$ cat config.mk
export PLATFORM = asap7
export DESIGN_NAME = phase_step_controller
export DESIGN_NICKNAME = d
export VERILOG_FILES = /design/src/rtl/phase_step_controller.sv
export SDC_FILE = /design/constraint.sdc
export NUM_CORES = 1
export LEC_CHECK = 0
export BUFFER_PORTS_ARGS = -buffer_cell BUFx2_ASAP7_75t_R
export CORE_MARGIN = 1
export CORE_UTILIZATION = 60
export CORNER = TC
export DETAILED_ROUTE_END_ITERATION = 12
export PLACE_DENSITY = 0.86
export SLEW_MARGIN = 20
export SYNTH_ARGS = -nofsm -noshare
export SYNTH_HDL_FRONTEND = slang
export SYNTH_SLANG_ARGS = --single-unit
$ cat constraint.sdc
# times in ps, capacitances in fF
create_clock -name inClk -period 560 [get_ports inClk]
set_input_delay 56 -clock inClk [delete_from_list [all_inputs] [get_ports inClk]]
set_output_delay 56 -clock inClk [all_outputs]
set_load 5 [all_outputs]
$ cat src/rtl/phase_step_controller.sv
// Purpose: decode the six-phase one-hot bus into registered per-stage enable strobes.
// Latency: 1 cycle from the sampled phase edge to its strobe; all outputs registered.
// Backpressure: MemReady=0 at Phases[3] stalls in WAIT_MEM (bounded by MAX_WAIT); Halt parks in HALTED.
//
// Ports:
//   inClk, Reset          clock and async active-high reset
//   Phases[5:0]           one-hot phase bus from the phase generator
//   MemReady              memory access done, looked at only on Phases[3]
//   Halt                  halt request, looked at on Phases[5] (enter) and Phases[0] (exit)
//   IrLdEn..PcWrEn        stage strobes for phases 0..5
//   Busy                  RUN or WAIT_MEM
//   PhaseErr, MemTimeout  sticky error flags, cleared only by Reset
//   InstrCount            retired instructions, wraps silently
//
// Build option: define PHASE_CHECK_EN to track the expected phase and trap any
// out-of-sequence, missing or multi-hot phase into ERROR with PhaseErr set.
module phase_step_controller #(
  parameter int CNT_W    = 16,
  parameter int MAX_WAIT = 15
) (
  input  logic             inClk,
  input  logic             Reset,
  input  logic [5:0]       Phases,
  input  logic             MemReady,
  input  logic             Halt,
  output logic             IrLdEn,
  output logic             RegRdEn,
  output logic             AluEn,
  output logic             MemEn,
  output logic             RegWrEn,
  output logic             PcWrEn,
  output logic             Busy,
  output logic             PhaseErr,
  output logic             MemTimeout,
  output logic [CNT_W-1:0] InstrCount
);

  typedef enum logic [2:0] {
    IDLE     = 3'd0,
    RUN      = 3'd1,
    WAIT_MEM = 3'd2,
    HALTED   = 3'd3,
    ERROR    = 3'd4
  } state_t;

  localparam logic [8:0] MAX_WAIT_C = 9'(MAX_WAIT);

  state_t           state, state_nxt;
  logic [7:0]       waitcnt, waitcnt_nxt;
  logic [8:0]       waitcnt_inc;
  logic [5:0]       strobe, strobe_nxt;
  logic             busy_q, busy_nxt;
  logic             memtimeout_q, memtimeout_nxt;
  logic [CNT_W-1:0] count, count_nxt;

`ifdef PHASE_CHECK_EN
  logic [2:0]       expphase, expphase_nxt;
  logic             phaseerr_q, phaseerr_nxt;
`endif

  // one wider so the compare against MAX_WAIT=255 cannot wrap
  assign waitcnt_inc = {1'b0, waitcnt} + 9'd1;

  always_comb begin
    state_nxt      = state;
    waitcnt_nxt    = waitcnt;
    strobe_nxt     = '0;
    count_nxt      = count;
    memtimeout_nxt = memtimeout_q;
`ifdef PHASE_CHECK_EN
    expphase_nxt   = expphase;
    phaseerr_nxt   = phaseerr_q;
`endif

    case (state)
      IDLE: begin
        // resync only on a clean phase 0; a pending halt keeps us parked
        if (Phases == 6'b000001 && !Halt) begin
          strobe_nxt = 6'b000001;
          state_nxt  = RUN;
        end
      end

      RUN: begin
        strobe_nxt = Phases;
        // MemEn still fires on the stalling phase; the stall only blocks what follows
        if (Phases[3] && !MemReady) begin
          state_nxt   = WAIT_MEM;
          waitcnt_nxt = 8'd1;
        end
        if (Phases[5]) begin
          if (Halt) begin
            strobe_nxt[5] = 1'b0;
            state_nxt     = HALTED;
          end else begin
            count_nxt = count + 1'b1;
          end
        end
      end

      WAIT_MEM: begin
        if (Phases[3]) begin
          if (MemReady) begin
            strobe_nxt = 6'b001000;
            state_nxt  = RUN;
          end else begin
            waitcnt_nxt = waitcnt_inc[7:0];
            if (waitcnt_inc >= MAX_WAIT_C) begin
              memtimeout_nxt = 1'b1;
              state_nxt      = ERROR;
            end else begin
              strobe_nxt = 6'b001000;
            end
          end
        end
      end

      HALTED: begin
        if (Phases[0] && !Halt) begin
          strobe_nxt = 6'b000001;
          state_nxt  = RUN;
        end
      end

      ERROR: begin
        state_nxt = ERROR;
      end

      default: begin
        state_nxt = ERROR;
      end
    endcase

`ifdef PHASE_CHECK_EN
    // a sequence fault overrides whatever the state logic decided this cycle
    if (state == RUN || state == WAIT_MEM || state == HALTED) begin
      if (Phases != (6'd1 << expphase)) begin
        state_nxt      = ERROR;
        strobe_nxt     = '0;
        phaseerr_nxt   = 1'b1;
        count_nxt      = count;
        waitcnt_nxt    = waitcnt;
        memtimeout_nxt = memtimeout_q;
      end else begin
        expphase_nxt = (expphase == 3'd5) ? 3'd0 : expphase + 3'd1;
      end
    end else if (state == IDLE && state_nxt == RUN) begin
      expphase_nxt = 3'd1;
    end
`endif
  end

  assign busy_nxt = (state_nxt == RUN) || (state_nxt == WAIT_MEM);

  always_ff @(posedge inClk or posedge Reset) begin
    if (Reset) begin
      state        <= IDLE;
      waitcnt      <= '0;
      strobe       <= '0;
      busy_q       <= 1'b0;
      memtimeout_q <= 1'b0;
      count        <= '0;
`ifdef PHASE_CHECK_EN
      expphase     <= '0;
      phaseerr_q   <= 1'b0;
`endif
    end else begin
      state        <= state_nxt;
      waitcnt      <= waitcnt_nxt;
      strobe       <= strobe_nxt;
      busy_q       <= busy_nxt;
      memtimeout_q <= memtimeout_nxt;
      count        <= count_nxt;
`ifdef PHASE_CHECK_EN
      expphase     <= expphase_nxt;
      phaseerr_q   <= phaseerr_nxt;
`endif
    end
  end

  assign {PcWrEn, RegWrEn, MemEn, AluEn, RegRdEn, IrLdEn} = strobe;
  assign Busy       = busy_q;
  assign MemTimeout = memtimeout_q;
  assign InstrCount = count;
`ifdef PHASE_CHECK_EN
  assign PhaseErr   = phaseerr_q;
`else
  assign PhaseErr   = 1'b0;
`endif

endmodule

==> results.cfg, run 1 <==
[cells_and_area]
final_cell_mix = BUFx2 (38), INVx1 (36), DFFASRHQNx1 (35), TIEHIx1 (35)
fin_nets = 253
antennaDiodeCount = 0
post_route_cells_drive_above_1_share = 0.321
fillers = 200
final_common_cell = BUFx2
area_delta_synth_final_pct = 22.2

[place]
port_buffers = 33
gp_congestion = 0.502
dp_slack_ps = 228
hpwl_um = 315

[clock_tree]
cts_made_buffers = 5
clk_latency_ps = 51
cts.sinks = 35
clockBufferDepth = 2
cts_resized = 0
cts_hold_buf = 0
cts_root_buffer = BUFx2
htreeDepth = 2
cts.clk_slew.worst_paths_ps = 30
cts_tree = built
cts_setup_buffers = 0

[global_routing]
grt_usage = 0.0735
grt_pass1_wl_um = 665
grt_start_max_net_pins = 36
overflow = 0
grt_pass1_vias = 1563

[floorplan]
io-pin-count = 35
fp.coreArea_um2 = 40.2
die-height_um = 8.53
initial_core_util = 0.637
fp.dieW_um = 8.53
rows = 23
dieArea_um2 = 72.8

[pwr]
peakVddDrop_mv = 1.43
power_frac_comb = 0.128
power_switching_mw = 0.0344
powerDensity_nw_per_um2 = 3730
power.share.clock = 0.389
p_int_mw = 0.0823
p_leak_nw = 23.1
switching_share = 0.295
seqPwrFrac = 0.483

[drt]
routed_wl_um = 393
drt_iter0_markers = 23
dr.pass1.iters = 2
drc = 0
post_drt_wl_per_cell_um = 1.36
vias_per_cell = 5.72
ant_nets = 0
via_count = 1653

[setup_path]
crit_required_ps = 596
crit_slowest_cell = DFFASRHQNx1
critPathKind = flop to flop
cp-end-kind = flop
cp_cell_sequence = NAND2x1 -> OR5x1 -> OR5x1 -> OR4x1 -> XNOR2x2
max_stage_delay_ps = 89
cp.arrival_ps = 371
start_kind = flop
cpMostUsedCell = OR5x1
critical_path.max_fanout = 8

[flow_run]
cap_violations = 0

[synth]
synth.area.top_cells = DFFASRHQNx1 (52%), XNOR2x2 (6.3%), INVx1 (6.1%), OAI21x1 (5.0%), OR3x1 (3.8%)
ys_seq_area_frac = 0.518
synth_top_cell_by_area = DFFASRHQNx1
postSynthAreaPerCell_um2 = 0.149
netlist_area_um2 = 25.6
syn-instance-count = 172
ys_async_sr_fraction = 1.00
ys.warnings.count = 1
ys_types = 26
synth_flop_cell = DFFASRHQNx1
synth_seq_cells = 35
synth_top_area_share = 0.518

[timing]
fin_crit_sh = 0.598
max_slew_margin = 0.684
rsz0062_at_grt = no
worst_slack_ps = 225
worst_slew_pin_slew_ps = 101
finalHoldViolCount = 0
fmax_ghz = 2.99
fin_skew_ps = 4.64
setup_viol = 0
period_needed_ps = 335
setup_tns_ps = 0
maxSlewViolCount = 0

[worst_hold_path]
hold_path.class = input port to flop

[run_status]
run_status = finished, final reports clean
-- cells in the mapped netlist (2+ instances only) --
cell type,count
OA21x2,8
AOI21x1,3
BUFx2,2
AND2x2,9
AND3x1,2
OA211x2,3
OR4x1,5
OR3x1,11
AND5x1,3
OR2x2,7
NAND2x1,6
XNOR2x1,2
OR5x1,5
INVx1,36
XNOR2x2,10
OAI21x1,11
DFFASRHQNx1,35
NOR2x1,2
AO21x1,5
-- state kept, by name (all words and copies together), names as in the netlist --
name and count:
Busy 1, waitcnt 8, MemTimeout 1, InstrCount 16
strobe 6, state 3
-- worst max-delay path, delay by kind of cell (launching register included) --
kind                      cells  cell delay (ps)
DFF                           1               89
and+or+nand+nor               4              200
xor gates and xnor gates      1               30
-- layer usage --
layer	up-vias	track usage	wire, µm
M7	-	0	0
M5	0	0.0291	21
M4	27	0.0343	41
M3	93	0.143	191
M2	870	0.157	138
M1	663	-	-
M6	0	0	0
-- power groups by stage --
stage          clock network [mW]  registers, mW  logic [mW]
2_1_floorplan                   0         0.0580      0.0109
3_3_place_gp                    0         0.0581      0.0148
3_5_place_dp                    0         0.0582      0.0149
4_1_cts                    0.0465         0.0563      0.0149
5_1_grt                    0.0483         0.0564      0.0157
6_report                   0.0454         0.0564      0.0149
-- worst paths after layout --
| check | from | end | slack [ps] | cells after the start |
|---|---|---|---|---|
| max | state[2] | InstrCount[13] | 225 | 5 |
| min | Phases[4] | strobe[4] | 21 | 2 |
| max reg2reg | state[2] | InstrCount[13] | 225 | 5 |
| min reg2reg | MemTimeout | MemTimeout | 55 | 1 |
| max in group asynchronous | Reset | strobe[1] | 493 | 3 |
| min in group asynchronous | Reset | InstrCount[13] | 34 | 3 |
-- layout make-up --
type	count	area, µm²	area share
Sequential cell	35	13.3	0.424
Multi-Input combinational cell	95	10.3	0.329
Timing Repair Buffer	34	2.49	0.0796
Inverter	36	1.57	0.0503
Tie cell	36	1.57	0.0503
Tap cell	46	1.34	0.0429
Clock buffer	7	0.744	0.0238
-- logic make-up after synthesis --
group,after synthesis,share of synthesized area
simple gates,50,0.183
buf+inv,40,0.0763
flops,35,0.518
compound gates,33,0.143
xor+xnor,12,0.0763
other cells,2,0.00341
-- metrics by stage --
stage,instances,power (mW),hold WS [ps],instance area [µm²],utilization
2_1_floorplan,206,0.0688,53.7,27.1,-
3_3_place_gp,282,0.0729,56.2,30.6,0.759
3_5_place_dp,282,0.0731,55.2,30.6,0.759
4_1_cts,289,0.118,19.3,31.3,0.778
5_1_grt,289,0.120,17.7,31.3,0.778
6_report,289,0.117,20.8,31.3,0.778
No activity file was read; power rests on OpenSTA's default activity.
==> run 2, diff against run 1 <==
--- a/config.mk
+++ b/config.mk
@@ -7,10 +7,10 @@
 export LEC_CHECK = 0
 export BUFFER_PORTS_ARGS = -buffer_cell BUFx2_ASAP7_75t_R
 export CORE_MARGIN = 1
-export CORE_UTILIZATION = 60
+export CORE_UTILIZATION = 56
 export CORNER = TC
 export DETAILED_ROUTE_END_ITERATION = 12
-export PLACE_DENSITY = 0.86
+export PLACE_DENSITY = 0.81
 export SLEW_MARGIN = 20
 export SYNTH_ARGS = -nofsm -noshare
 export SYNTH_HDL_FRONTEND = slang
==> constraint.sdc (replaced) <==
# times in ps, capacitances in fF
create_clock -name inClk -period 309 [get_ports inClk]
set_input_delay 30.9 -clock inClk [delete_from_list [all_inputs] [get_ports inClk]]
set_output_delay 30.9 -clock inClk [all_outputs]
set_load 5 [all_outputs]
==> results.cfg, run 2 (same netlist as run 1, synthesis figures left out) <==
[cells_and_area]
final_common_cell = BUFx2
area_delta_synth_final_pct = 26.8
stdcell_count = 305
fin_nets = 266
fillers = 224
antennaDiodeCount = 0
post_route_cells_drive_above_1_share = 0.362
final_cell_mix = BUFx2 (44), INVx1 (36), DFFASRHQNx1 (35), TIEHIx1 (35)
largest_register_ffs = 16

[pwr]
p_leak_nw = 25.1
peakVddDrop_mv = 1.69
p_total_mw = 0.210
powerDensity_nw_per_um2 = 6460

[flow_run]
cap_violations = 0

[floorplan]
rows = 24
io-pin-count = 35
die-height_um = 8.76
fp.coreArea_um2 = 43.4
dieArea_um2 = 76.8
fp.dieW_um = 8.76
initial_core_util = 0.590

[timing]
worst_slew_pin_slew_ps = 117
fmax_ghz = 3.47
period_needed_ps = 289
max_slew_margin = 0.635
fin_crit_sh = 0.934
maxSlewViolCount = 0
rsz0062_at_grt = no
hold_ws_ps = 5.56
setup_viol = 0
fin_skew_ps = 4.47
setup_tns_ps = 0
finalHoldViolCount = 0
worst_slack_ps = 20.5

[place]
gp_congestion = 0.493
dp_cells = 293
dp_slack_ps = 24.7
hpwl_um = 325
port_buffers = 33

[clock_tree]
clockBufferDepth = 2
cts_resized = 0
cts_setup_buffers = 0
cts_hold_buf = 4
cts.clk_slew.worst_paths_ps = 31
cts_made_buffers = 5
cts.sinks = 35
htreeDepth = 2
clk_latency_ps = 51
cts_root_buffer = BUFx2
cts_tree = built

[global_routing]
overflow = 0
grt_pass1_vias = 1679
grt_pass1_wl_um = 728
grt_usage = 0.0730
grt_start_max_net_pins = 36

[drt]
via_count = 1772
dr.pass1.iters = 3
drc = 0
routed_wl_um = 425
post_drt_wl_per_cell_um = 1.39
vias_per_cell = 5.81
ant_nets = 0
drt_iter0_markers = 55

[setup_path]
crit_buf_inv = 0
crit_required_ps = 345
max_stage_delay_ps = 72
critPathKind = flop to flop
start_kind = flop
cp.arrival_ps = 324
critical_path.max_fanout = 5
crit_slowest_cell = DFFASRHQNx1
cp_cell_sequence = NAND2x2 -> OR5x1 -> OR5x1 -> OR4x1 -> XNOR2x2
cp-end-kind = flop
cp_top_family = simple AND/OR/NAND/NOR gates
cpMostUsedCell = OR5x1

[worst_hold_path]
hold_path.class = input port to async pin

[run_status]
run_status = finished, final reports clean
-- run 2: cell count changes in the layout (fill, tap and decap cells not counted), sizes merged --
cell and delta:
BUF +14
-- run 2: tightest hold or removal path: stages --
cell	delay, ps
BUFx2	15
INVx1	7
BUFx3	44
-- run 2: report_power, final --
| part | total (mW) | internal (mW) | switching, mW | leakage (nW) |
|---|---|---|---|---|
| Clock | 0.0789 | 0.0362 | 0.0426 | 0.784 |
| Combinational | 0.0289 | 0.0105 | 0.0184 | 18.2 |
| Sequential | 0.102 | 0.0989 | 0.00294 | 6.10 |
| Total | 0.210 | 0.146 | 0.0640 | 25.1 |
-- run 2: cell type report --
cell class | count | area [µm²] | area share
inverter | 36 | 1.57 | 0.0485
sequential | 35 | 13.3 | 0.409
clock buffer | 8 | 0.714 | 0.0220
multi-input combinational | 95 | 10.4 | 0.319
tap | 48 | 1.40 | 0.0431
timing repair buffer | 47 | 3.57 | 0.110
tie | 36 | 1.57 | 0.0485
-- run 2: path summary, 6_finish.rpt --
check | startpoint | end | slack (ps) | depth (start not counted)
min | Reset | InstrCount[10] | 6 | 3
max reg2reg | state[1] | InstrCount[13] | 20 | 5
max in group asynchronous | Reset | waitcnt[4] | 262 | 3
min reg2reg | MemTimeout | MemTimeout | 55 | 1
max | state[1] | InstrCount[13] | 20 | 5
min in group inClk | Phases[5] | strobe[5] | 7 | 2
-- run 2: metal layers --
metal,global-route usage,vias up,routed length [µm]
M7,0,-,0
M6,0,0,0
M2,0.163,963,159
M1,-,691,-
M3,0.136,95,205
M4,0.0236,23,37
M5,0.0393,0,21
-- run 2: per-stage QoR --
stage,cell area (µm²),utilization
floorplan,27.2,-
global placement,31.5,0.725
detailed placement,31.5,0.725
CTS,32.5,0.748
global route,32.5,0.748
finish,32.5,0.748
==> run 3, diff against run 2 <==
--- a/config.mk
+++ b/config.mk
@@ -7,10 +7,10 @@
 export LEC_CHECK = 0
 export BUFFER_PORTS_ARGS = -buffer_cell BUFx2_ASAP7_75t_R
 export CORE_MARGIN = 1
-export CORE_UTILIZATION = 56
+export CORE_UTILIZATION = 60
 export CORNER = TC
 export DETAILED_ROUTE_END_ITERATION = 12
-export PLACE_DENSITY = 0.81
+export PLACE_DENSITY = 0.86
 export SLEW_MARGIN = 20
 export SYNTH_ARGS = -nofsm -noshare
 export SYNTH_HDL_FRONTEND = slang
==> constraint.sdc (replaced) <==
# times in ps, capacitances in fF
create_clock -name inClk -period 350 [get_ports inClk]
set_input_delay 35 -clock inClk [delete_from_list [all_inputs] [get_ports inClk]]
set_output_delay 35 -clock inClk [all_outputs]
set_load 5 [all_outputs]
==> results.cfg, run 3 (same netlist as run 1, synthesis figures left out) <==
[clock_tree]
htreeDepth = 2
clockBufferDepth = 2
cts_tree = built
cts_setup_buffers = 0
cts_root_buffer = BUFx2
cts_resized = 0
cts.clk_slew.worst_paths_ps = 30
clk_latency_ps = 51
cts_made_buffers = 5
cts.sinks = 35

[flow_run]
cap_violations = 0

[drt]
vias_per_cell = 5.86
wl_m2_um = 138
top_layer = M5
ant_nets = 0
dr.pass1.iters = 2
wl_m4_um = 41
route.m3.wl_um = 207
routed_wl_um = 406
post_drt_wl_per_cell_um = 1.39
via_count = 1717
drt_iter0_markers = 20
drc = 0

[floorplan]
initial_core_util = 0.637
fp.coreArea_um2 = 40.2
fp.dieW_um = 8.53
die-height_um = 8.53
io-pin-count = 35
dieArea_um2 = 72.8
rows = 23

[global_routing]
grt_pass1_wl_um = 699
grt_pass1_vias = 1616
grt_usage = 0.0780
overflow = 0
grt_start_max_net_pins = 36

[timing]
hold_ws_ps = 4.37
maxSlewViolCount = 0
worst_slew_pin_slew_ps = 99.5
setup_tns_ps = 0
rsz0062_at_grt = no
setup_viol = 0
fin_skew_ps = 4.60
finalHoldViolCount = 0
max_slew_margin = 0.689
fmax_ghz = 3.10
fin_crit_sh = 0.922
worst_slack_ps = 27.5
period_needed_ps = 323

[place]
gp_congestion = 0.502
dp_slack_ps = 33.1
dp_cells = 283
placed_area_um2 = 30.6
hpwl_um = 306
port_buffers = 33

[cells_and_area]
largest_register_ffs = 16
stdcell_count = 293
antennaDiodeCount = 0
final_cell_mix = BUFx2 (41), INVx1 (36), DFFASRHQNx1 (35), TIEHIx1 (35)
final_common_cell = BUFx2
final_area_um2 = 31.6
register_area_um2 = 13.3
post_route_cells_drive_above_1_share = 0.332
fillers = 199
fin_nets = 257
multi_input_area_um2 = 10.3
area_delta_synth_final_pct = 23.4

[pwr]
switching_share = 0.295
seqPwrFrac = 0.481
peakVddDrop_mv = 2.21
p_leak_nw = 23.5
power_frac_comb = 0.131
power.share.clock = 0.388
power_switching_mw = 0.0552
p_int_mw = 0.132
powerDensity_nw_per_um2 = 5930

[worst_hold_path]
hold_path.class = input port to flop

[run_status]
run_status = finished, final reports clean

[setup_path]
critical_path.max_fanout = 7
r2r_slack_ps = 27
start_kind = flop
crit_required_ps = 386
cp-end-kind = flop
critPathKind = flop to flop
cp.arrival_ps = 358
-- run 3: metrics by stage --
| step | utilization | power, mW |
|---|---|---|
| detailed placement | 0.762 | 0.117 |
| finish | 0.786 | 0.187 |
| global placement | 0.762 | 0.117 |
| CTS | 0.786 | 0.189 |
| floorplan | - | 0.110 |
| global route | 0.786 | 0.193 |
-- run 3: path summary, 6_finish.rpt --
check	cells after the start	to	startpoint
max reg2reg	5	InstrCount[13]	state[1]
max	5	InstrCount[13]	state[1]
min	2	strobe[3]	Phases[3]
min reg2reg	1	MemTimeout	MemTimeout
min in group asynchronous	3	InstrCount[13]	Reset
max in group asynchronous	3	InstrCount[8]	Reset
-- run 3: power groups by stage --
stage	combinational (mW)	clock [mW]	sequential, mW
2_1_floorplan	0.0174	0	0.0927
3_3_place_gp	0.0238	0	0.0930
3_5_place_dp	0.0239	0	0.0931
4_1_cts	0.0245	0.0742	0.0901
5_1_grt	0.0259	0.0765	0.0904
6_report	0.0245	0.0726	0.0901
-- run 3: repair_timing --
item                                    4_1_cts  5_1_grt
hold endpoints to repair                      3        0
endpoints found under the setup margin        0        0
hold buffers                                  3        0
-- run 3: cell type report --
| type | instances | share of cell area |
|---|---|---|
| clock buffer | 7 | 0.0235 |
| inverter | 36 | 0.0498 |
| multi-input combinational | 95 | 0.326 |
| sequential | 35 | 0.420 |
| tap | 46 | 0.0424 |
| tie | 36 | 0.0498 |
| timing repair buffer | 38 | 0.0886 |
-- run 3: metal layers --
layer	track usage	vias up
M1	-	673
M2	0.164	921
M3	0.157	96
M4	0.0337	27
M5	0.0304	0
M6	0	0
M7	0	-
-- run 3: worst max-delay path: stages, from the launching register on --
cell	delay, ps
DFFASRHQNx1	79
NAND2x1	17
OR5x1	63
OR5x1	71
OR4x1	45
XNOR2x2	30
